This run uses the ASAP7 PDK with modified .lib files. The gates' delay, capacitance and power values were changed, so the results differ from those of the original ASAP7. The other PDK files (.lef, .gds, wire RC) are unchanged.

File: src/rtl/i2c_pkg.sv
// Shared types and constants for the single-byte I2C master sequencer.
`timescale 1ns/1ps
package i2c_pkg;

    localparam int I2C_ADDR_W = 7;
    localparam int I2C_BITS   = 8;

    localparam logic [1:0] Q0 = 2'd0;
    localparam logic [1:0] Q1 = 2'd1;
    localparam logic [1:0] Q2 = 2'd2;
    localparam logic [1:0] Q3 = 2'd3;

    typedef enum logic [2:0] {
        ST_IDLE     = 3'd0,
        ST_START    = 3'd1,
        ST_ADDR     = 3'd2,
        ST_ADDR_ACK = 3'd3,
        ST_DATA     = 3'd4,
        ST_DATA_ACK = 3'd5,
        ST_STOP     = 3'd6
    } i2c_state_e;

endpackage

File: src/rtl/i2c_tick_gen.sv
// Quarter-period tick generator: one tick every CLK_DIV clocks plus a
// free-running 2-bit quarter index, both held at zero while clear is high.
`timescale 1ns/1ps
module i2c_tick_gen
    import i2c_pkg::*;
#(
    parameter int CLK_DIV = 4
) (
    input  logic       clk,
    input  logic       rst_n,
    input  logic       clear,
    output logic       tick,
    output logic [1:0] quarter
);

    localparam int              CNT_W   = (CLK_DIV > 1) ? $clog2(CLK_DIV) : 1;
    localparam logic [CNT_W-1:0] CNT_MAX = CNT_W'(CLK_DIV - 1);

    logic [CNT_W-1:0] div_reg;
    logic [1:0]       quarter_reg;

    always_ff @(posedge clk or negedge rst_n) begin
        if (!rst_n) begin
            div_reg     <= '0;
            quarter_reg <= Q0;
        end else if (clear) begin
            div_reg     <= '0;
            quarter_reg <= Q0;
        end else if (div_reg == CNT_MAX) begin
            div_reg     <= '0;
            quarter_reg <= quarter_reg + 2'd1;
        end else begin
            div_reg     <= div_reg + CNT_W'(1);
        end
    end

    assign tick    = !clear && (div_reg == CNT_MAX);
    assign quarter = quarter_reg;

endmodule

File: src/rtl/i2c_master_seq.sv
// Single-byte I2C master: START, address+R/W, ACK, one data byte, ACK, STOP.
// Reads are only performed when I2C_MASTER_READ_EN is defined; otherwise they are rejected.
`timescale 1ns/1ps
module i2c_master_seq
    import i2c_pkg::*;
#(
    parameter int CLK_DIV = 4
) (
    input  logic                  clk,
    input  logic                  rst_n,
    input  logic                  cmd_valid,
    output logic                  cmd_ready,
    input  logic [I2C_ADDR_W-1:0] cmd_addr,
    input  logic                  cmd_rw,
    input  logic [7:0]            cmd_wdata,
    output logic                  rsp_valid,
    output logic [7:0]            rsp_rdata,
    output logic                  rsp_nack,
    output logic                  busy,
    output logic                  scl_o,
    output logic                  sda_oe,
    input  logic                  sda_i
);

`ifdef I2C_MASTER_READ_EN
    localparam logic READ_EN = 1'b1;
`else
    localparam logic READ_EN = 1'b0;
`endif

    i2c_state_e  state_reg, state_next;
    logic [2:0]  bit_cnt_reg;
    logic [7:0]  shift_reg;
    logic [7:0]  wdata_reg;
    logic        rw_reg;
    logic        reject_reg;
    logic        scl_reg, scl_next;
    logic        sda_oe_reg;
    logic        rsp_valid_reg;
    logic [7:0]  rsp_rdata_reg;
    logic        rsp_nack_reg;

    logic        tick;
    logic [1:0]  quarter, quarter_next;
    logic        last_bit;
    logic        is_idle;

    assign is_idle  = (state_reg == ST_IDLE);
    assign last_bit = (bit_cnt_reg == 3'(I2C_BITS - 1));

    i2c_tick_gen #(.CLK_DIV(CLK_DIV)) u_tick_gen (
        .clk     (clk),
        .rst_n   (rst_n),
        .clear   (is_idle),
        .tick    (tick),
        .quarter (quarter)
    );

    always_comb begin
        state_next   = state_reg;
        quarter_next = tick ? quarter + 2'd1 : quarter;
        case (state_reg)
            ST_IDLE:     if (cmd_valid) state_next = ST_START;
            ST_START: begin
                if (reject_reg)                state_next = ST_IDLE;
                else if (tick && quarter == Q3) state_next = ST_ADDR;
            end
            ST_ADDR:     if (tick && quarter == Q3 && last_bit) state_next = ST_ADDR_ACK;
            ST_ADDR_ACK: if (tick && quarter == Q3) state_next = rsp_nack_reg ? ST_STOP : ST_DATA;
            ST_DATA:     if (tick && quarter == Q3 && last_bit) state_next = ST_DATA_ACK;
            ST_DATA_ACK: if (tick && quarter == Q3) state_next = ST_STOP;
            ST_STOP:     if (tick && quarter == Q3) state_next = ST_IDLE;
            default:     state_next = ST_IDLE;
        endcase
        // SCL follows the quarter index (low in q0/q1) except around START and in IDLE.
        if (state_next == ST_IDLE || state_next == ST_START)
            scl_next = 1'b1;
        else
            scl_next = quarter_next[1];
    end

    always_ff @(posedge clk or negedge rst_n) begin
        if (!rst_n) begin
            state_reg     <= ST_IDLE;
            bit_cnt_reg   <= '0;
            shift_reg     <= '0;
            wdata_reg     <= '0;
            rw_reg        <= 1'b0;
            reject_reg    <= 1'b0;
            scl_reg       <= 1'b1;
            sda_oe_reg    <= 1'b0;
            rsp_valid_reg <= 1'b0;
            rsp_rdata_reg <= '0;
            rsp_nack_reg  <= 1'b0;
        end else begin
            state_reg     <= state_next;
            scl_reg       <= scl_next;
            rsp_valid_reg <= (state_reg != ST_IDLE) && (state_next == ST_IDLE);
            case (state_reg)
                ST_IDLE: begin
                    if (cmd_valid) begin
                        shift_reg     <= {cmd_addr, cmd_rw};
                        wdata_reg     <= cmd_wdata;
                        rw_reg        <= cmd_rw;
                        reject_reg    <= cmd_rw && !READ_EN;
                        rsp_nack_reg  <= cmd_rw && !READ_EN;
                        rsp_rdata_reg <= '0;
                        bit_cnt_reg   <= '0;
                    end
                end
                ST_START: begin
                    if (tick && quarter == Q1) sda_oe_reg <= 1'b1;
                end
                ST_ADDR, ST_DATA: begin
                    if (tick) begin
                        if (quarter == Q0) begin
                            if (state_reg == ST_ADDR || !rw_reg)
                                sda_oe_reg <= ~shift_reg[7];
                            else
                                sda_oe_reg <= 1'b0;
                        end
                        if (quarter == Q2 && state_reg == ST_DATA && rw_reg)
                            rsp_rdata_reg <= {rsp_rdata_reg[6:0], sda_i};
                        if (quarter == Q3) begin
                            bit_cnt_reg <= bit_cnt_reg + 3'd1;
                            if (state_reg == ST_ADDR && last_bit)
                                shift_reg <= wdata_reg;
                            else
                                shift_reg <= {shift_reg[6:0], 1'b0};
                        end
                    end
                end
                ST_ADDR_ACK, ST_DATA_ACK: begin
                    // The master always releases SDA here; on reads that is the final NACK.
                    if (tick) begin
                        if (quarter == Q0) sda_oe_reg <= 1'b0;
                        if (quarter == Q2 && sda_i && (state_reg == ST_ADDR_ACK || !rw_reg))
                            rsp_nack_reg <= 1'b1;
                        if (quarter == Q3 && state_next == ST_STOP)
                            sda_oe_reg <= 1'b1;
                    end
                end
                ST_STOP: begin
                    if (tick && quarter == Q2) sda_oe_reg <= 1'b0;
                end
                default: ;
            endcase
        end
    end

    assign cmd_ready = is_idle;
    assign busy      = !is_idle;
    assign scl_o     = scl_reg;
    assign sda_oe    = sda_oe_reg;
    assign rsp_valid = rsp_valid_reg;
    assign rsp_rdata = rsp_rdata_reg;
    assign rsp_nack  = rsp_nack_reg;

endmodule

File: config.mk
export PLATFORM = asap7
export DESIGN_NAME = i2c_master_seq
export DESIGN_NICKNAME = d
export VERILOG_FILES = /design/src/rtl/i2c_pkg.sv /design/src/rtl/i2c_tick_gen.sv /design/src/rtl/i2c_master_seq.sv
export SDC_FILE = /design/constraint.sdc
export NUM_CORES = 1
export LEC_CHECK = 0
export BUFFER_PORTS_ARGS = -buffer_cell BUFx2_ASAP7_75t_R
export CORE_UTILIZATION = 52
export CORNER = WC
export CTS_CLUSTER_DIAMETER = 25
export DETAILED_ROUTE_END_ITERATION = 10
export GPL_TIMING_DRIVEN = 0
export PLACE_DENSITY = 0.81
export SLEW_MARGIN = 20
export SYNTH_ARGS = -nofsm -noshare
export SYNTH_HDL_FRONTEND = slang
export SYNTH_SLANG_ARGS = --single-unit
export WC_NLDM_LIB_FILES = /design/modified/asap7sc7p5t_AO_RVT_SS_nldm_211120.lib /design/modified/asap7sc7p5t_INVBUF_RVT_SS_nldm_220122.lib /design/modified/asap7sc7p5t_OA_RVT_SS_nldm_211120.lib /design/modified/asap7sc7p5t_SIMPLE_RVT_SS_nldm_211120.lib /design/modified/asap7sc7p5t_SEQ_RVT_SS_nldm_220123.lib
File: constraint.sdc
# times in ps, capacitances in fF
create_clock -name clk -period 451 [get_ports clk]
set_input_delay 67.65 -clock clk [delete_from_list [all_inputs] [get_ports clk]]
set_output_delay 67.65 -clock clk [all_outputs]
set_load 2 [all_outputs]
File: asap7_excerpts/config.mk
# Some lines of asap7/config.mk
# The design's config.mk overrides what is set with ?=.
export DONT_USE_CELLS          = *x1p*_ASAP7* *xp*_ASAP7*
export DONT_USE_CELLS          += SDF* ICG*
export IO_PLACER_H             ?= M4
export IO_PLACER_V             ?= M5
export MIN_ROUTING_LAYER       ?= M2
export MIN_CLK_ROUTING_LAYER   ?= M4
export MAX_ROUTING_LAYER       ?= M7
File: asap7_excerpts/tech.lef
# Some lines of asap7/lef/asap7_tech_1x_201209.lef
LAYER M1
  TYPE ROUTING ;
  DIRECTION VERTICAL ;
  PITCH 0.036 ;
  WIDTH 0.018 ;
END M1
LAYER M2
  TYPE ROUTING ;
  DIRECTION HORIZONTAL ;
  WIDTH 0.018 ;
  PITCH 0.045 0.036 ;
END M2
LAYER M3
  TYPE ROUTING ;
  DIRECTION VERTICAL ;
  PITCH 0.036 ;
  WIDTH 0.018 ;
END M3
LAYER M4
  TYPE ROUTING ;
  DIRECTION HORIZONTAL ;
  PITCH 0.048 ;
  WIDTH 0.024 ;
END M4
LAYER M5
  TYPE ROUTING ;
  DIRECTION VERTICAL ;
  PITCH 0.048 ;
  WIDTH 0.024 ;
END M5
LAYER M6
  TYPE ROUTING ;
  DIRECTION HORIZONTAL ;
  PITCH 0.064 ;
  WIDTH 0.032 ;
END M6
LAYER M7
  TYPE ROUTING ;
  DIRECTION VERTICAL ;
  PITCH 0.064 ;
  WIDTH 0.032 ;
  TYPE ROUTING ;
  DIRECTION VERTICAL ;
END M7
# Some lines of asap7/lef/asap7sc7p5t_28_R_1x_220121a.lef
SITE asap7sc7p5t
  CLASS CORE ;
  SIZE 0.054 BY 0.270 ;
END asap7sc7p5t
File: asap7_excerpts/setRC.tcl
# Some lines of asap7/setRC.tcl
# kohm/um and fF/um, for estimates until the routed wires are extracted.
set_layer_rc -layer M2 -resistance 4.62311E-02 -capacitance 1.84542E-01
set_layer_rc -layer M3 -resistance 3.63251E-02 -capacitance 1.53955E-01
set_layer_rc -layer M4 -resistance 2.03083E-02 -capacitance 1.89434E-01
set_layer_rc -layer M5 -resistance 1.93005E-02 -capacitance 1.71593E-01
set_layer_rc -layer M6 -resistance 1.18619E-02 -capacitance 1.76146E-01
set_layer_rc -layer M7 -resistance 1.25311E-02 -capacitance 1.47030E-01
set_wire_rc -signal -resistance 3.23151E-02 -capacitance 1.73323E-01
set_wire_rc -clock -resistance 5.13971E-02 -capacitance 1.44549E-01
File: asap7_excerpts/modified/cells.lib
/* modified .lib (not the original values) */
/* An excerpt, not the whole library; the values are the modified ones that the flow read. It holds,
   for a selection of cell families, the type with the most total area after synthesis of run 1.
   Some cells of the worst setup path after synthesis of run 1 are included. Delay tables are given
   for some arcs of that path, cut to the rows and columns near its slews and loads. Of an arc's
   conditions, only those that set its delay on the path are kept. Further tables are examples, with
   their first few index points only. All files have the units and conditions of the first.
   Everything else is left out. */
/* /design/modified/asap7sc7p5t_AO_RVT_SS_nldm_211120.lib (modified) */
library (asap7sc7p5t_AO_RVT_SS_nldm_211120) {
  delay_model : table_lookup;
  capacitive_load_unit (1,ff);
  leakage_power_unit : "1pW";
  time_unit : "1ps";
  voltage_unit : "1V";
  nom_voltage : 0.63;
  lu_table_template (delay_template_7x7_x1) {
    variable_1 : input_net_transition;
    variable_2 : total_output_net_capacitance;
  }
  power_lut_template (power_template_7x7_x1) {
    variable_1 : input_transition_time;
    variable_2 : total_output_net_capacitance;
  }
  cell (AO21x1_ASAP7_75t_R) {
    area : 0.08748;
    leakage_power () {
      value : 2489.09;
    }
    pin (Y) {
      direction : output;
      function : "(A1 * A2) + (B)";
      max_capacitance : 46.08;
      timing () {
        related_pin : "A1";
        timing_sense : positive_unate;
        timing_type : combinational;
        cell_rise (delay_template_7x7_x1) {
          index_1 ("5, 10");
          index_2 ("0.72, 1.44, 2.88");
          values ( \
            "24.7757, 30.0478, 39.7611", \
            "26.0436, 31.3188, 41.0306" \
          );
        }
      }
      internal_power () {
        related_pin : "B";
        when : "(!A1 * !A2)";
        rise_power (power_template_7x7_x1) {
          index_1 ("5, 10, 20");
          index_2 ("0.72, 1.44, 2.88");
          values ( \
            "0.0933012, 0.0963619, 0.098701", \
            "0.0905985, 0.0937777, 0.0963378", \
            "0.0856295, 0.0884424, 0.0916275" \
          );
        }
      }
    }
    pin (A1) {
      direction : input;
      capacitance : 0.581392;
    }
    pin (A2) {
      direction : input;
      capacitance : 0.596925;
    }
    pin (B) {
      direction : input;
      capacitance : 0.597929;
    }
  }
}
/* /design/modified/asap7sc7p5t_INVBUF_RVT_SS_nldm_220122.lib (modified) */
library (asap7sc7p5t_INVBUF_RVT_SS_nldm_211120) {
  lu_table_template (delay_template_7x7_x1) {
    variable_1 : input_net_transition;
    variable_2 : total_output_net_capacitance;
  }
  cell (BUFx2_ASAP7_75t_R) {
    area : 0.0729;
    leakage_power () {
      value : 3960.39;
    }
    pin (Y) {
      direction : output;
      function : "A";
      max_capacitance : 92.16;
    }
    pin (A) {
      direction : input;
      capacitance : 0.440655;
    }
  }
  cell (BUFx6f_ASAP7_75t_R) {
    area : 0.1458;
    pin (Y) {
      direction : output;
      function : "A";
      max_capacitance : 184.32;
      timing () {
        related_pin : "A";
        timing_sense : positive_unate;
        timing_type : combinational;
        cell_fall (delay_template_7x7_x1) {
          index_1 ("10, 20, 40");
          index_2 ("2.88, 5.76, 11.52");
          values ( \
            "35.2019, 39.8139, 47.5753", \
            "40.0434, 44.7476, 52.595", \
            "49.6074, 54.3437, 62.15" \
          );
        }
      }
    }
    pin (A) {
      direction : input;
      capacitance : 0.973739;
    }
  }
  cell (INVx1_ASAP7_75t_R) {
    area : 0.04374;
    leakage_power () {
      value : 1152.67;
    }
    pin (Y) {
      direction : output;
      function : "!A";
      max_capacitance : 46.08;
      timing () {
        related_pin : "A";
        timing_sense : negative_unate;
        timing_type : combinational;
        cell_rise (delay_template_7x7_x1) {
          index_1 ("5, 10");
          index_2 ("0.72, 1.44, 2.88");
          values ( \
            "11.5258, 16.963, 27.6993", \
            "13.5784, 19.0531, 29.8017" \
          );
        }
      }
    }
    pin (A) {
      direction : input;
      capacitance : 0.439862;
    }
  }
}
/* /design/modified/asap7sc7p5t_OA_RVT_SS_nldm_211120.lib (modified) */
library (asap7sc7p5t_OA_RVT_SS_nldm_211120) {
  lu_table_template (delay_template_7x7_x1) {
    variable_1 : input_net_transition;
    variable_2 : total_output_net_capacitance;
  }
  cell (OA211x2_ASAP7_75t_R) {
    area : 0.11664;
    leakage_power () {
      value : 3546.66;
    }
    pin (Y) {
      direction : output;
      function : "(A1 * B * C) + (A2 * B * C)";
      max_capacitance : 92.16;
    }
    pin (A1) {
      direction : input;
      capacitance : 0.429892;
    }
    pin (A2) {
      direction : input;
      capacitance : 0.457333;
    }
    pin (B) {
      direction : input;
      capacitance : 0.346695;
    }
    pin (C) {
      direction : input;
      capacitance : 0.356398;
    }
  }
  cell (OA21x2_ASAP7_75t_R) {
    area : 0.10206;
    pin (Y) {
      direction : output;
      function : "(A1 * B) + (A2 * B)";
      max_capacitance : 92.16;
      timing () {
        related_pin : "B";
        timing_sense : positive_unate;
        timing_type : combinational;
        when : "(A1 * !A2)";
        cell_rise (delay_template_7x7_x1) {
          index_1 ("20, 40");
          index_2 ("1.44, 2.88");
          values ( \
            "51.0951, 59.4961", \
            "58.2719, 66.668" \
          );
        }
      }
    }
    pin (A1) {
      direction : input;
      capacitance : 0.487355;
    }
    pin (A2) {
      direction : input;
      capacitance : 0.515778;
    }
    pin (B) {
      direction : input;
      capacitance : 0.505028;
    }
  }
}
/* /design/modified/asap7sc7p5t_SIMPLE_RVT_SS_nldm_211120.lib (modified) */
library (asap7sc7p5t_SIMPLE_RVT_SS_nldm_211120) {
  lu_table_template (delay_template_7x7_x1) {
    variable_1 : input_net_transition;
    variable_2 : total_output_net_capacitance;
  }
  power_lut_template (power_template_7x7_x1) {
    variable_1 : input_transition_time;
    variable_2 : total_output_net_capacitance;
  }
  cell (AND3x1_ASAP7_75t_R) {
    area : 0.08748;
    leakage_power () {
      value : 2095.84;
    }
    pin (Y) {
      direction : output;
      function : "(A * B * C)";
      max_capacitance : 46.08;
      timing () {
        related_pin : "A";
        timing_sense : positive_unate;
        timing_type : combinational;
        cell_rise (delay_template_7x7_x1) {
          index_1 ("5, 10");
          index_2 ("0.72, 1.44, 2.88");
          values ( \
            "26.8613, 31.7477, 40.225", \
            "27.8752, 32.7329, 41.2344" \
          );
        }
      }
    }
    pin (A) {
      direction : input;
      capacitance : 0.488315;
    }
    pin (B) {
      direction : input;
      capacitance : 0.454908;
    }
    pin (C) {
      direction : input;
      capacitance : 0.454205;
    }
  }
  cell (NAND2x1_ASAP7_75t_R) {
    area : 0.08748;
    leakage_power () {
      value : 1366.67;
    }
    pin (Y) {
      direction : output;
      function : "(!A) + (!B)";
      max_capacitance : 46.08;
      internal_power () {
        related_pin : "B";
        rise_power (power_template_7x7_x1) {
          index_1 ("5, 10");
          index_2 ("0.72, 1.44, 2.88");
          values ( \
            "0.145544, 0.150096, 0.153408", \
            "0.139566, 0.145267, 0.149215" \
          );
        }
      }
    }
    pin (A) {
      direction : input;
      capacitance : 0.739919;
    }
    pin (B) {
      direction : input;
      capacitance : 0.739555;
    }
  }
  cell (NAND2x2_ASAP7_75t_R) {
    area : 0.1458;
    pin (Y) {
      direction : output;
      function : "(!A) + (!B)";
      max_capacitance : 92.16;
      timing () {
        related_pin : "B";
        timing_sense : negative_unate;
        timing_type : combinational;
        cell_rise (delay_template_7x7_x1) {
          index_1 ("10, 20, 40");
          index_2 ("1.44, 2.88, 5.76");
          values ( \
            "14.3751, 19.3798, 28.8523", \
            "17.8835, 22.721, 32.4167", \
            "23.5015, 29.8733, 39.8796" \
          );
        }
      }
    }
    pin (A) {
      direction : input;
      capacitance : 1.43298;
    }
    pin (B) {
      direction : input;
      capacitance : 1.52876;
    }
  }
  cell (NOR2x1_ASAP7_75t_R) {
    area : 0.08748;
    leakage_power () {
      value : 2502.18;
    }
    pin (Y) {
      direction : output;
      function : "(!A * !B)";
      max_capacitance : 46.08;
    }
    pin (A) {
      direction : input;
      capacitance : 0.836782;
    }
    pin (B) {
      direction : input;
      capacitance : 0.850532;
    }
  }
  cell (NOR2x2_ASAP7_75t_R) {
    area : 0.1458;
    pin (Y) {
      direction : output;
      function : "(!A * !B)";
      max_capacitance : 92.16;
      timing () {
        related_pin : "A";
        timing_sense : negative_unate;
        timing_type : combinational;
        cell_rise (delay_template_7x7_x1) {
          index_1 ("20, 40, 80");
          index_2 ("1.44, 2.88, 5.76");
          values ( \
            "24.5587, 30.9519, 43.5015", \
            "29.6055, 37.1578, 50.4912", \
            "35.7179, 45.3226, 61.5076" \
          );
        }
      }
      timing () {
        related_pin : "B";
        timing_sense : negative_unate;
        timing_type : combinational;
        cell_fall (delay_template_7x7_x1) {
          index_1 ("40, 80, 160");
          index_2 ("5.76, 11.52, 23.04");
          values ( \
            "46.0339, 65.0496, 102.994", \
            "62.8602, 85.6779, 123.626", \
            "86.8882, 118.437, 165.299" \
          );
        }
      }
    }
    pin (A) {
      direction : input;
      capacitance : 1.61102;
    }
    pin (B) {
      direction : input;
      capacitance : 1.71523;
    }
  }
  cell (OR3x1_ASAP7_75t_R) {
    area : 0.08748;
    leakage_power () {
      value : 2259.27;
    }
    pin (Y) {
      direction : output;
      function : "(A) + (B) + (C)";
      max_capacitance : 46.08;
    }
    pin (A) {
      direction : input;
      capacitance : 0.549179;
    }
    pin (B) {
      direction : input;
      capacitance : 0.510903;
    }
    pin (C) {
      direction : input;
      capacitance : 0.511424;
    }
  }
  cell (OR4x1_ASAP7_75t_R) {
    area : 0.10206;
    pin (Y) {
      direction : output;
      function : "(A) + (B) + (C) + (D)";
      max_capacitance : 46.08;
      timing () {
        related_pin : "C";
        timing_sense : positive_unate;
        timing_type : combinational;
        cell_fall (delay_template_7x7_x1) {
          index_1 ("10, 20, 40, 80");
          index_2 ("1.44, 2.88, 5.76");
          values ( \
            "74.5122, 86.4245, 106.158", \
            "76.709, 88.6252, 108.356", \
            "80.7826, 92.713, 112.425", \
            "88.4646, 100.463, 120.323" \
          );
        }
      }
    }
    pin (A) {
      direction : input;
      capacitance : 0.553988;
    }
    pin (B) {
      direction : input;
      capacitance : 0.50988;
    }
    pin (C) {
      direction : input;
      capacitance : 0.505853;
    }
    pin (D) {
      direction : input;
      capacitance : 0.524946;
    }
  }
  cell (TIEHIx1_ASAP7_75t_R) {
    area : 0.04374;
    leakage_power () {
      value : 2.61817;
    }
    pin (H) {
      direction : output;
      function : "1";
    }
  }
  cell (XNOR2x2_ASAP7_75t_R) {
    area : 0.16038;
    leakage_power () {
      value : 3607.96;
    }
    pin (Y) {
      direction : output;
      function : "(A * B) + (!A * !B)";
      max_capacitance : 92.16;
      timing () {
        related_pin : "A";
        timing_sense : positive_unate;
        timing_type : combinational;
        when : "B";
        cell_rise (delay_template_7x7_x1) {
          index_1 ("5, 10");
          index_2 ("1.44, 2.88, 5.76");
          values ( \
            "47.6943, 56.4963, 71.7047", \
            "49.6737, 58.4788, 73.6886" \
          );
        }
      }
    }
    pin (A) {
      direction : input;
      capacitance : 0.875125;
    }
    pin (B) {
      direction : input;
      capacitance : 0.833027;
    }
  }
}
/* /design/modified/asap7sc7p5t_SEQ_RVT_SS_nldm_220123.lib (modified) */
library (asap7sc7p5t_SEQ_RVT_SS_nldm_220123) {
  lu_table_template (delay_template_7x7) {
    variable_1 : input_net_transition;
    variable_2 : total_output_net_capacitance;
  }
  power_lut_template (passive_power_template_7x1) {
    variable_1 : input_transition_time;
  }
  cell (DFFASRHQNx1_ASAP7_75t_R) {
    area : 0.37908;
    leakage_power () {
      value : 5245.75;
    }
    pin (QN) {
      direction : output;
      function : "IQN";
      max_capacitance : 46.08;
      timing () {
        related_pin : "CLK";
        timing_sense : non_unate;
        timing_type : rising_edge;
        cell_fall (delay_template_7x7) {
          index_1 ("5, 10");
          index_2 ("0.72, 1.44, 2.88");
          values ( \
            "64.2762, 71.7587, 83.1152", \
            "65.7419, 73.2413, 84.6" \
          );
        }
      }
    }
    pin (CLK) {
      direction : input;
      capacitance : 0.377564;
      internal_power () {
        when : "(!D * !RESETN * !SETN * !QN)";
        rise_power (passive_power_template_7x1) {
          index_1 ("5, 10, 20");
          values ( \
            "0.178305, 0.176985, 0.174893" \
          );
        }
      }
    }
    pin (D) {
      direction : input;
      capacitance : 0.459196;
    }
    pin (RESETN) {
      direction : input;
      capacitance : 0.612502;
    }
    pin (SETN) {
      direction : input;
      capacitance : 0.892977;
    }
    ff (IQN,IQNN) {
      clear : "!SETN";
      clocked_on : "CLK";
      next_state : "!D";
      preset : "!RESETN";
    }
  }
}
# results with the modified .lib
* Word-level counts from Yosys, hierarchy flattened
Index checks and enable logic that the tools add are counted.
Word-level totals: bits in registers 39, input bits 20, output and inout bits 14
Cells by class: $add $sub $neg 3, equal/unequal tests 23, multiplexer cells 42, bitwise operators 1, reduce and logical (&&, ||, !) cells 32
Operator list (count):
- 2-to-1 mux 8 bit | 7
- 2-to-1 mux 3 bit | 11
- one-hot mux 8 bit (2 select lines) | 2
- one-hot mux 3 bit (7 select lines) | 1
- != test 2 bit (second input constant) | 9
- equality test 3 bit (second input constant) | 5
- logical AND 1 bit | 12
- 2-to-1 mux 1 bit | 12
- 2-to-1 mux 2 bit | 6
- AND reduction 4 bit | 3
- AND reduction 7 bit | 1
- equality test 2 bit (second input constant) | 3
- equality test 3 x 1 -> 1 bit (second input constant) | 2
- equality test 3 x 2 -> 1 bit (second input constant) | 2
- logical NOT 3 bit | 2
- one-hot mux 3 bit (2 select lines) | 1
- nonzero test 2 bit | 3
- adder 2 x 1 -> 2 bit (second input constant) | 2
- one-hot mux 1 bit (4 select lines) | 1
- nonzero test 4 bit | 1
- OR reduction 2 bit | 2
- adder 3 x 1 -> 3 bit (second input constant) | 1
- logical OR 1 bit | 3
- != test 3 bit (second input constant) | 1
- 7 further kinds | 8

* Logic depth before layout (Yosys ltp)
Gate-level depths: netlist of run 1.
depth after elaboration 12, mapped depth 8, gate-level depth less buffers 6

* Hierarchy
A second synthesis of run 1 with hierarchy kept.
Unflattened totals: cells, all modules 232, area, all modules 32.790 um2
Modules (own cells, without submodules):
- i2c_master_seq | times used 1, cells an instance 214, area an instance 30.006 um2, seq. area each 13.268 um2
- i2c_tick_gen | times used 1, cells an instance 18, area an instance 2.785 um2, seq. area each 1.516 um2

* Worst setup path before layout of run 1
No wires, ideal clock.
path kind reg2reg, start point register u_tick_gen.quarter_reg[1], in the netlist u_tick_gen.quarter[1], end point register shift_reg[6], data arrival time 469.5 ps, path slack -46.9 ps, cell stages (with the launch flop) 9, buffers on the path 2, clock period less this slack 497.9 ps, path through DFFASRHQNx1 > BUFx6f > OR4x1 > OR2x6 > NOR2x2 > NOR2x2 > BUFx12f > NAND2x2 > OA21x2
Between the ends: longest elaborated chain between the ends 3
RTL lines:
- from (decl) | line i2c_tick_gen.sv:20 | logic [1:0] quarter_reg;
- from (signal assigned) | line i2c_tick_gen.sv:31 | quarter_reg <= quarter_reg + 2'd1;
- equality test 2 bit | line i2c_master_seq.sv:124 | if (quarter == Q3) begin
- != test 2 bit (no source line)
- AND reduction 4 bit (no source line)
- to (signal assigned) | line i2c_master_seq.sv:102 | shift_reg <= {cmd_addr, cmd_rw};
- to (signal assigned) | line i2c_master_seq.sv:127 | shift_reg <= wdata_reg;
- to (signal assigned) | line i2c_master_seq.sv:129 | shift_reg <= {shift_reg[6:0], 1'b0};
- to (decl) | line i2c_master_seq.sv:33 | logic [7:0] shift_reg;
No other way between the ends. A chain may end at the register's enable or synchronous reset.

* Worst setup path after layout of run 1
start point register state_reg[1], end point register shift_reg[6]
Between the ends: longest elaborated chain between the ends 6, elaborated cells between the ends (all ways) 16, those cells by class eq/ne (5); mux (4); reduce/logical (7)
RTL lines:
- from (decl) | line i2c_master_seq.sv:31 | i2c_state_e state_reg, state_next;
- from (signal assigned) | line i2c_master_seq.sv:96 | state_reg <= state_next;
- equality test 3 x 2 -> 1 bit | line i2c_master_seq.sv:99, i2c_master_seq.sv:126
- logical AND 1 bit | line i2c_master_seq.sv:126 | if (state_reg == ST_ADDR && last_bit)
- 2-to-1 mux 8 bit | line i2c_master_seq.sv:126
- 2-to-1 mux 8 bit | line i2c_master_seq.sv:124
- 2-to-1 mux 8 bit | line i2c_master_seq.sv:115 | if (tick) begin
- one-hot mux 8 bit (2 select lines) | line i2c_master_seq.sv:99 | case (state_reg)
Parallel ways exist; a longest one is shown, timed or not. The select of a mux whose other input is x is not followed.

* Cells and area after synthesis of run 1, for the excerpt's cell types
Cells by type:
- DFFASRHQNx1 | count 39, area 14.784 um2
- AO21x1 | count 28, area 2.449 um2
- NAND2x1 | count 22, area 1.925 um2
- INVx1 | count 33, area 1.443 um2
- AND3x1 | count 16, area 1.400 um2
- OR3x1 | count 15, area 1.312 um2
- OA211x2 | count 11, area 1.283 um2
- OA21x2 | count 12, area 1.225 um2
- BUFx2 | count 8, area 0.583 um2
- NOR2x1 | count 6, area 0.525 um2
- XNOR2x2 | count 2, area 0.321 um2
- BUFx6f | count 2, area 0.292 um2
- NAND2x2 | count 2, area 0.292 um2
- NOR2x2 | count 2, area 0.292 um2
- OR4x1 | count 2, area 0.204 um2
- TIEHIx1 | count 1, area 0.044 um2
- types not in the excerpt (17) | count 38, area 4.636 um2
- total | count 239, area 33.009 um2

* Worst setup path after synthesis of run 1, arc by arc
No wires, ideal clock.
Start of the path: path kind reg2reg, clock arrival at the launching flip-flop 0.0 ps
Arcs:
- DFFASRHQNx1 | arc CLK->QN, edge in and out rise->fall, input slew 0.0 ps, load capacitance 0.97 fF, arc delay 65.4 ps, arrival at the output 65.4 ps
- BUFx6f | arc A->Y, edge in and out fall->fall, input slew 30.8 ps, load capacitance 5.41 fF, arc delay 49.4 ps, arrival at the output 114.8 ps
- OR4x1 | arc C->Y, edge in and out fall->fall, input slew 23.3 ps, load capacitance 2.49 fF, arc delay 86.1 ps, arrival at the output 200.9 ps
- OR2x6 | arc B->Y, edge in and out fall->fall, input slew 48.1 ps, load capacitance 4.26 fF, arc delay 61.2 ps, arrival at the output 262.1 ps
- NOR2x2 | arc A->Y, edge in and out fall->rise, input slew 24.7 ps, load capacitance 2.59 fF, arc delay 31.1 ps, arrival at the output 293.2 ps
- NOR2x2 | arc B->Y, edge in and out rise->fall, input slew 42.7 ps, load capacitance 8.26 fF, arc delay 55.6 ps, arrival at the output 348.7 ps
- BUFx12f | arc A->Y, edge in and out fall->fall, input slew 66.9 ps, load capacitance 6.02 fF, arc delay 59.5 ps, arrival at the output 408.2 ps
- NAND2x2 | arc B->Y, edge in and out fall->rise, input slew 21.4 ps, load capacitance 0.51 fF, arc delay 15.1 ps, arrival at the output 423.2 ps
- OA21x2 | arc B->Y, edge in and out rise->rise, input slew 22.3 ps, load capacitance 0.46 fF, arc delay 46.2 ps, arrival at the output 469.5 ps
At the end point: data arrival time 469.5 ps, required time 422.6 ps, path slack -46.9 ps

# results with the modified .lib
==> reports/metrics.csv, run 1 <==
metric,value,unit
Slew @ Worst Pin,132,ps
Max Slew Vio Count,0,
vias per cell,6.21,
die width,9.97,um
H-tree levels,2,
Post-Route WL,680,um
post-synthesis sequential area ratio,44.8,%
Buffers on Ports,32,
LEAKAGE,0.865,uW
full die area,99.3,um^2
synthesized area,33.0,um^2
largest net degree at the start of global routing,21,
num ports,34,
fin crit period,488,ps
routability cong.,0.563,
sw frac,36.8,%
Num CTS Buffers,5,
drt wl/cell,1.64,um
CORE AREA,62.2,um^2
Fin Clk Skew,11.2,ps
R2R Path Start,state_reg[1],
Seq cells post-synth,39,
Pwr Density,6260,nW/um^2
status,"finished, violations left",
reg2reg path depth,7,
final worst slack,-36.9,ps
Via Count,2573,
share of cells above drive strength 1,39.6,%
Setup Crit Path Kind,register to register,
total gr overflow,0,
Hold WS,22.2,ps
YS warnings,1,
DRC viols,0,
Pwr Total,275,uW
syn_area_per_cell,0.138,um^2
ANT cells,0,
most frequent cells in the layout,"BUFx2 (49), DFFASRHQNx1 (39), TIEHIx1 (39)",
WP data arrival,578,ps
Clk pwr share,15.6,%
Final ANT Viol Nets,0,
Mapped Cells,239,
Worst setup EP type,register,
Switching Power,101,uW
clock sink count,39,
Area growth syn-to-layout,33.2,%
first-pass GRT wire length,1080,um
Fin Setup TNS,-355,ps
MaxCap Viol Count,0,
vias in the first global route,2403,
Fin. Hold Viols,0,
fin crit share,108,%
clock latency on the worst-skew pair,113,ps
GRT Resource Usage Total,8.34,%
"commonest non-fill, non-tap cell in the layout",BUFx2,
r2r setup slk,-37,ps
Max Root-Sink Buffers,2,
crit path launch type,register,
worst hold path class,input pin to asynchronous set/reset pin,
Starting Density,53.1,%
Die Y,9.97,um
register share of total power,35.3,%
cell internal pwr,173,uW
std cell rows,29,
RR Endpoint,shift_reg[6],
1st-iter DRT viols,73,
Logic pwr share,49.1,%
failing checks,setup timing,
fin nets,375,
DP HPWL,454,um
Max Fanout on Critical Path,5,
maximum clock rate,2050,MHz
maximum vdd drop,2.10,mV
worst endpoint required time,541,ps
CTS tree,built,
first drt pass iteration count,4,
clock root buffer,BUFx2,
Rel. slew slack,58.6,%
RSZ-0062 raised after global routing,true,
Worst-path clk slew,76,ps
final setup violation count,12,
synth unique cells,33,
cells in the mapped netlist:
cell type	instances	area [um^2]
DFFASRHQNx1	39	14.8
OA21x2	12	1.22
TIEHIx1	1	0.0437
AO21x1	28	2.45
OA211x2	11	1.28
BUFx2	8	0.583
AOI22x1	1	0.146
NAND2x2	2	0.292
OR4x1	2	0.204
XOR2x2	1	0.160
AND2x4	1	0.146
AND2x2	8	0.700
NOR2x2	2	0.292
OAI22x1	1	0.146
BUFx12f	1	0.262
AND4x1	3	0.306
AND3x1	16	1.40
OR5x1	1	0.117
AO22x1	1	0.131
OAI21x1	10	1.17
NOR2x1	6	0.525
OA31x2	1	0.219
INVx1	33	1.44
XNOR2x2	2	0.321
OR4x2	1	0.117
OR2x6	1	0.175
AO32x1	1	0.117
OR3x1	15	1.31
NAND2x1	22	1.92
OR2x2	2	0.175
AO221x1	3	0.437
BUFx6f	2	0.292
AOI21x1	1	0.117
worst max-delay path by stage:
| stage | endpoint | slack, ps | from | cells past startpoint |
|---|---|---|---|---|
| 5_1_grt | shift_reg[5] | -46 | state_reg[1] | 7 |
| 6_report | shift_reg[6] | -37 | state_reg[1] | 7 |
| 3_3_place_gp | shift_reg[6] | -80 | u_tick_gen.quarter[1] | 8 |
| 4_1_cts | shift_reg[4] | -36 | bit_cnt_reg[1] | 7 |
| 2_1_floorplan | shift_reg[6] | -47 | u_tick_gen.quarter[1] | 8 |
| 3_5_place_dp | shift_reg[6] | -79 | u_tick_gen.quarter[1] | 8 |
logic make-up (layout without fill, tap and decap cells):
logic type | count (synthesis) | count (layout) | share of synthesized area, %
buf+inv | 44 | 123 | 7.82
flops | 39 | 39 | 44.8
compound gates | 70 | 70 | 22.5
other cells | 1 | 39 | 0.133
xor+xnor | 3 | 3 | 1.46
simple gates | 82 | 82 | 23.3
final cells by class:
class	count	area (um^2)
buffer	10	1.30
clock buffer	6	0.539
clock inverter	2	0.160
fill	335	18.2
inverter	33	1.50
multi-input combinational	155	15.8
sequential	39	14.8
tap	58	1.69
tie	39	1.71
timing repair buffer	72	6.43
power groups by stage:
stage | Combinational (uW) | Clock, uW | Sequential (uW)
2_1_floorplan | 84.3 | 0 | 97.0
3_3_place_gp | 102 | 0 | 98.5
3_5_place_dp | 104 | 0 | 98.9
4_1_cts | 111 | 43.1 | 97.3
5_1_grt | 142 | 45.3 | 98.8
6_report | 135 | 42.8 | 97.3
per-stage QoR:
step / util (%) / setup WS [ps] / instance area, um^2 / std cells
after floorplan: - / -46.6 / 34.7 / 277
after global placement: 62.4 / -79.6 / 38.8 / 367
after detailed placement: 63.2 / -78.8 / 39.3 / 369
after CTS: 67.8 / -35.9 / 42.1 / 398
after global routing: 70.7 / -46.2 / 44.0 / 414
final: 70.7 / -36.9 / 44.0 / 414
critical path, stage by stage, from the launching register on:
cell and delay [ps]:
DFFASRHQNx1 105, BUFx3 56, OR4x2 99, BUFx6f 58, NAND2x1 17, OA211x2 58
AO21x1 26, OA21x2 44
per-layer routing:
layer	vias up	track usage, %	wire length [um]
M7	-	0	0
M6	0	0	0
M5	0	2.10	13
M4	19	3.00	70
M3	146	18.2	368
M2	1405	17.1	228
M1	1003	-	-
timing repair:
action                     CTS  global route
setup endpoints to repair   21            20
pin swaps                    7            18
hold endpoints to repair    45             4
setup buffers               13            13
gates resized for setup     10            12
hold buffers                 7             4
gates cloned                 1             0
Note: power is estimated with default switching activity, not from simulation.
==> run 2, diff against run 1 <==
- CORE_UTILIZATION: 52 -> 50
- CTS_CLUSTER_SIZE: not set -> 20
- PLACE_DENSITY: 0.81 -> 0.79
# results with the modified .lib
==> reports/metrics.csv, run 2 (synthesis results as in run 1) <==
metric,value,unit,change
status,"finished, violations left",,unchanged
failing checks,setup timing,,unchanged
clock latency on the worst-skew pair,112,ps,was 113 ps
LEAKAGE,0.903,uW,was 0.865 uW
Starting Density,52.4,%,was 53.1%
std cell rows,29,,unchanged
total gr overflow,0,,unchanged
r2r setup slk,-29,ps,was -37 ps
area of the multi-input gates,15.7,um^2,was 15.8 um^2
H-tree levels,2,,unchanged
Max Root-Sink Buffers,2,,unchanged
Fin. Hold Viols,0,,unchanged
final setup violation count,19,,was 12
Post-Route WL,684,um,was 680 um
Area growth syn-to-layout,34.3,%,was 33.2%
first-pass GRT wire length,1070,um,was 1080 um
worst hold path class,input pin to asynchronous set/reset pin,,unchanged
maximum vdd drop,1.74,mV,was 2.10 mV
fin nets,381,,was 375
largest net degree at the start of global routing,21,,unchanged
share of cells above drive strength 1,40.1,%,was 39.6%
MaxCap Viol Count,0,,unchanged
Die Y,10.1,um,was 9.97 um
DP HPWL,449,um,was 454 um
CTS tree,built,,unchanged
"commonest non-fill, non-tap cell in the layout",BUFx2,,unchanged
ANT cells,0,,unchanged
routability cong.,0.545,,was 0.563
most frequent cells in the layout,"BUFx2 (50), DFFASRHQNx1 (39), TIEHIx1 (39)",,"was BUFx2 (49), DFFASRHQNx1 (39), TIEHIx1 (39)"
fin crit period,480,ps,was 488 ps
CORE AREA,63.0,um^2,was 62.2 um^2
WP data arrival,568,ps,was 578 ps
vias in the first global route,2381,,"was 2,403"
Max Slew Vio Count,0,,unchanged
RSZ-0062 raised after global routing,true,,unchanged
crit path launch type,register,,unchanged
Util after Layout,70.4,%,was 70.7%
fillers,361,,was 335
die width,10.1,um,was 9.97 um
num ports,34,,unchanged
clock sink count,39,,unchanged
Pwr Total,266,uW,was 275 uW
GRT Resource Usage Total,8.25,%,was 8.34%
final worst slack,-28.6,ps,was -36.9 ps
Reg area,14.8,um^2,unchanged
full die area,103,um^2,was 99.3 um^2
DRC viols,0,,unchanged
maximum clock rate,2080,MHz,was 2050 MHz
Max Fanout on Critical Path,5,,unchanged
1st-iter DRT viols,41,,was 73
Setup Crit Path Kind,register to register,,unchanged
fin crit share,106,%,was 108%
worst endpoint required time,539,ps,was 541 ps
first drt pass iteration count,3,,was 4
Buffers on Ports,32,,unchanged
Fin Clk Skew,11.6,ps,was 11.2 ps
drt wl/cell,1.63,um,was 1.64 um
Worst-path clk slew,75,ps,was 76 ps
vias per cell,6.23,,was 6.21
Pwr Density,6000,nW/um^2,was 6260 nW/um^2
Rel. slew slack,57.6,%,was 58.6%
Final ANT Viol Nets,0,,unchanged
Hold WS,26.3,ps,was 22.2 ps
clock root buffer,BUFx2,,unchanged
Worst setup EP type,register,,unchanged
Slew @ Worst Pin,136,ps,was 132 ps
Num CTS Buffers,5,,unchanged
Via Count,2618,,"was 2,573"
==> run 2: timing repair <==
item	in CTS	in global routing
hold buffers	2	9
pin swaps	11	21
hold endpoints to repair	40	9
setup endpoints to repair	21	16
cloned	0	1
resized for setup	11	10
setup buffers	18	14
==> run 2: per-stage QoR <==
step	worst slack, ps	setup TNS, ps	std cells	cell area, um^2
final	-28.6	-279	420	44.3
after global routing	-36.4	-475	420	44.3
after CTS	-33.7	-360	397	42.1
after detailed placement	-81.4	-591	369	39.3
after global placement	-78.5	-553	367	38.8
after floorplan	-46.6	-203	277	34.7
==> run 2: worst paths after layout <==
path | depth (start not counted) | endpoint | from
hold / removal | 3 | rsp_rdata[6] | rst_n
hold reg to reg | 1 | rsp_rdata[7] | rsp_rdata[7]
max in group asynchronous | 3 | scl_o | rst_n
setup / recovery | 7 | shift_reg[1] | bit_cnt_reg[2]
min in group clk | 3 | wdata_reg[0] | cmd_wdata[0]
setup reg to reg | 7 | shift_reg[1] | bit_cnt_reg[2]
==> run 2: final cells by class <==
| cell class | instances | share of cell area, % |
|---|---|---|
| inverters | 33 | 3.36 |
| repair buffers | 78 | 15.6 |
| clock inverters | 2 | 0.362 |
| well taps | 58 | 3.82 |
| tie cells | 39 | 3.85 |
| flip-flops and latches | 39 | 33.4 |
| plain buffers | 10 | 3.06 |
| clock buffers | 6 | 1.22 |
| multi-input cells | 155 | 35.4 |
==> run 2: layer usage <==
layer  vias to the layer above  global-route usage (%)  wire length (um)
M7                           -                       0                 0
M6                           0                       0                 0
M5                           0                    1.90                14
M4                          19                    2.84                69
M3                         145                    18.5               370
M2                        1439                    16.5               230
M1                        1015                       -                 -
==> run 2: critical path: stages, from the launching register on <==
cell         delay, ps
DFFASRHQNx1         89
OR3x1               58
OR4x2              101
BUFx3               59
NAND2x1             17
OA211x2             60
AO21x1              26
OA21x2              45
==> run 2: power by group <==
part	total [uW]	internal, uW	switching [uW]
clock	42.1	17.6	24.4
combinational	127	65.3	61.3
sequential	96.4	82.9	13.4
total	266	166	99.1
==> run 3, diff against run 2 <==
- RECOVER_POWER: not set -> 25
# results with the modified .lib
==> reports/metrics.csv, run 3 (synthesis results as in run 1) <==
metric,value,unit,change
status,"finished, violations left",,unchanged
failing checks,setup timing,,unchanged
final worst slack,-27.9,ps,was -28.6 ps
drt wl/cell,1.62,um,was 1.63 um
first-pass GRT wire length,1070,um,unchanged
maximum vdd drop,1.74,mV,about the same
std cell rows,29,,unchanged
worst min-delay path endpoint,wdata_reg[0],,
Max Slew Vio Count,0,,unchanged
crit path launch type,register,,unchanged
worst hold path class,input pin to register,,was input pin to asynchronous set/reset pin
most frequent cells in the layout,"BUFx2 (53), DFFASRHQNx1 (39), TIEHIx1 (39)",,"was BUFx2 (50), DFFASRHQNx1 (39), TIEHIx1 (39)"
Rel. slew slack,45.1,%,was 57.6%
fillers,363,,was 361
RR Endpoint,shift_reg[1],,unchanged
1st-iter DRT viols,68,,was 41
GRT Resource Usage Total,8.25,%,unchanged
maximum clock rate,2090,MHz,was 2080 MHz
CP peak stage delay,101,ps,about the same
CTS tree,built,,unchanged
Worst setup EP type,register,,unchanged
CORE AREA,63.0,um^2,unchanged
ANT cells,0,,unchanged
fin nets,381,,unchanged
Buffers on Ports,32,,unchanged
num ports,34,,unchanged
crit path cell chain,OR3x1 > OR4x2 > BUFx3 > NAND2x1 > OA211x2 > AO21x1 > OA21x2,,unchanged
hold_sp,cmd_wdata[0],,
Fin Clk Skew,11.3,ps,was 11.6 ps
R2R Path Start,bit_cnt_reg[2],,unchanged
largest net degree at the start of global routing,21,,unchanged
Num CTS Buffers,5,,unchanged
Post-Layout Inst Area,43.9,um^2,was 44.3 um^2
Worst-path clk slew,73,ps,was 75 ps
WP data arrival,567,ps,was 568 ps
"commonest non-fill, non-tap cell in the layout",BUFx2,,unchanged
full die area,103,um^2,unchanged
vias per cell,6.23,,unchanged
CP startpoint,bit_cnt_reg[2],,unchanged
DRC viols,0,,unchanged
Critical-path top delay cell,OR4x2,,unchanged
final setup violation count,19,,unchanged
r2r setup slk,-28,ps,was -29 ps
clock latency on the worst-skew pair,111,ps,was 112 ps
RSZ-0062 raised after global routing,true,,unchanged
MaxCap Viol Count,0,,unchanged
worst endpoint required time,539,ps,about the same
Setup Crit Path Kind,register to register,,unchanged
Final ANT Viol Nets,0,,unchanged
routability cong.,0.545,,unchanged
Post-Route WL,680,um,was 684 um
H-tree levels,2,,unchanged
Pwr Density,6020,nW/um^2,was 6000 nW/um^2
Max Fanout on Critical Path,5,,unchanged
Fin. Hold Viols,0,,unchanged
Starting Density,52.4,%,unchanged
Max Root-Sink Buffers,2,,unchanged
Die Y,10.1,um,unchanged
Slew @ Worst Pin,176,ps,was 136 ps
DP HPWL,449,um,unchanged
fin crit period,479,ps,was 480 ps
reg2reg path depth,7,,unchanged
pre-CTS setup slack,-81.4,ps,unchanged
first drt pass iteration count,2,,was 3
share of cells above drive strength 1,40.1,%,unchanged
die width,10.1,um,unchanged
LEAKAGE,0.882,uW,was 0.903 uW
clock sink count,39,,unchanged
WHS Path Cells,3,,
total gr overflow,0,,unchanged
Util after Layout,69.7,%,was 70.4%
Via Count,2618,,unchanged
vias in the first global route,2381,,unchanged
DP Area,39.3,um^2,unchanged
clock root buffer,BUFx2,,unchanged
Area growth syn-to-layout,33.1,%,was 34.3%
fin crit share,106,%,about the same
[run 3: changes by cell type in the layout (fill, tap and decap cells not counted)]
| cell | change |
|---|---|
| BUFx3 | -1 |
| BUFx12f | -2 |
| BUFx2 | +3 |
[run 3: critical path: cells and delay by family (launching register included)]
kind                   cells  cell delay [ps]
AO/OA/AOI/OAI              3              131
flip-flops                 1               88
AND/OR/NAND/NOR            3              176
buffers and inverters      1               59
[run 3: cell type report]
class	instances	area (um^2)	area share [%]
Sequential cell	39	14.8	33.7
Multi-Input combinational cell	155	15.7	35.7
Clock buffer	6	0.539	1.23
Timing Repair Buffer	78	6.52	14.8
Clock inverter	2	0.160	0.365
Tie cell	39	1.71	3.88
Buffer	10	1.36	3.09
Tap cell	58	1.69	3.85
Inverter	33	1.49	3.39
[run 3: per-stage QoR]
step	power, uW	std cells	hold slack, ps	setup TNS (ps)
3_5_place_dp	203	369	72.7	-591
5_1_grt	274	420	22.9	-475
6_report	264	420	31.6	-276
3_3_place_gp	200	367	72.1	-553
4_1_cts	258	397	0.370	-360
2_1_floorplan	181	277	33.4	-203
[run 3: repair_timing]
action / CTS / global route
hold buffers: 2 / 9
cloned: 0 / 1
pin swaps: 11 / 21
setup buffers: 18 / 14
gates resized for setup: 11 / 10
endpoints found under the hold margin: 40 / 9
endpoints found under the setup margin: 21 / 16
[run 3: power by group]
group | internal, uW | leakage (uW) | total [uW] | switching (uW)
combinational | 64.4 | 0.749 | 126 | 61.2
clock | 17.6 | 0.0209 | 41.7 | 24.1
sequential | 82.9 | 0.112 | 96.4 | 13.3
[run 3: worst max path at each step]
stage	cells after the start	to	slack [ps]
2_1_floorplan	8	shift_reg[6]	-47
3_3_place_gp	8	shift_reg[6]	-78
3_5_place_dp	8	shift_reg[6]	-81
4_1_cts	8	shift_reg[2]	-34
5_1_grt	7	sda_oe	-36
6_report	7	shift_reg[1]	-28
[run 3: layer usage]
metal | track usage (%) | up-vias | wire, um
M4 | 2.84 | 18 | 67
M5 | 1.90 | 0 | 14
M7 | 0 | - | 0
M1 | - | 1015 | -
M2 | 16.5 | 1426 | 231
M6 | 0 | 0 | 0
M3 | 18.5 | 159 | 367
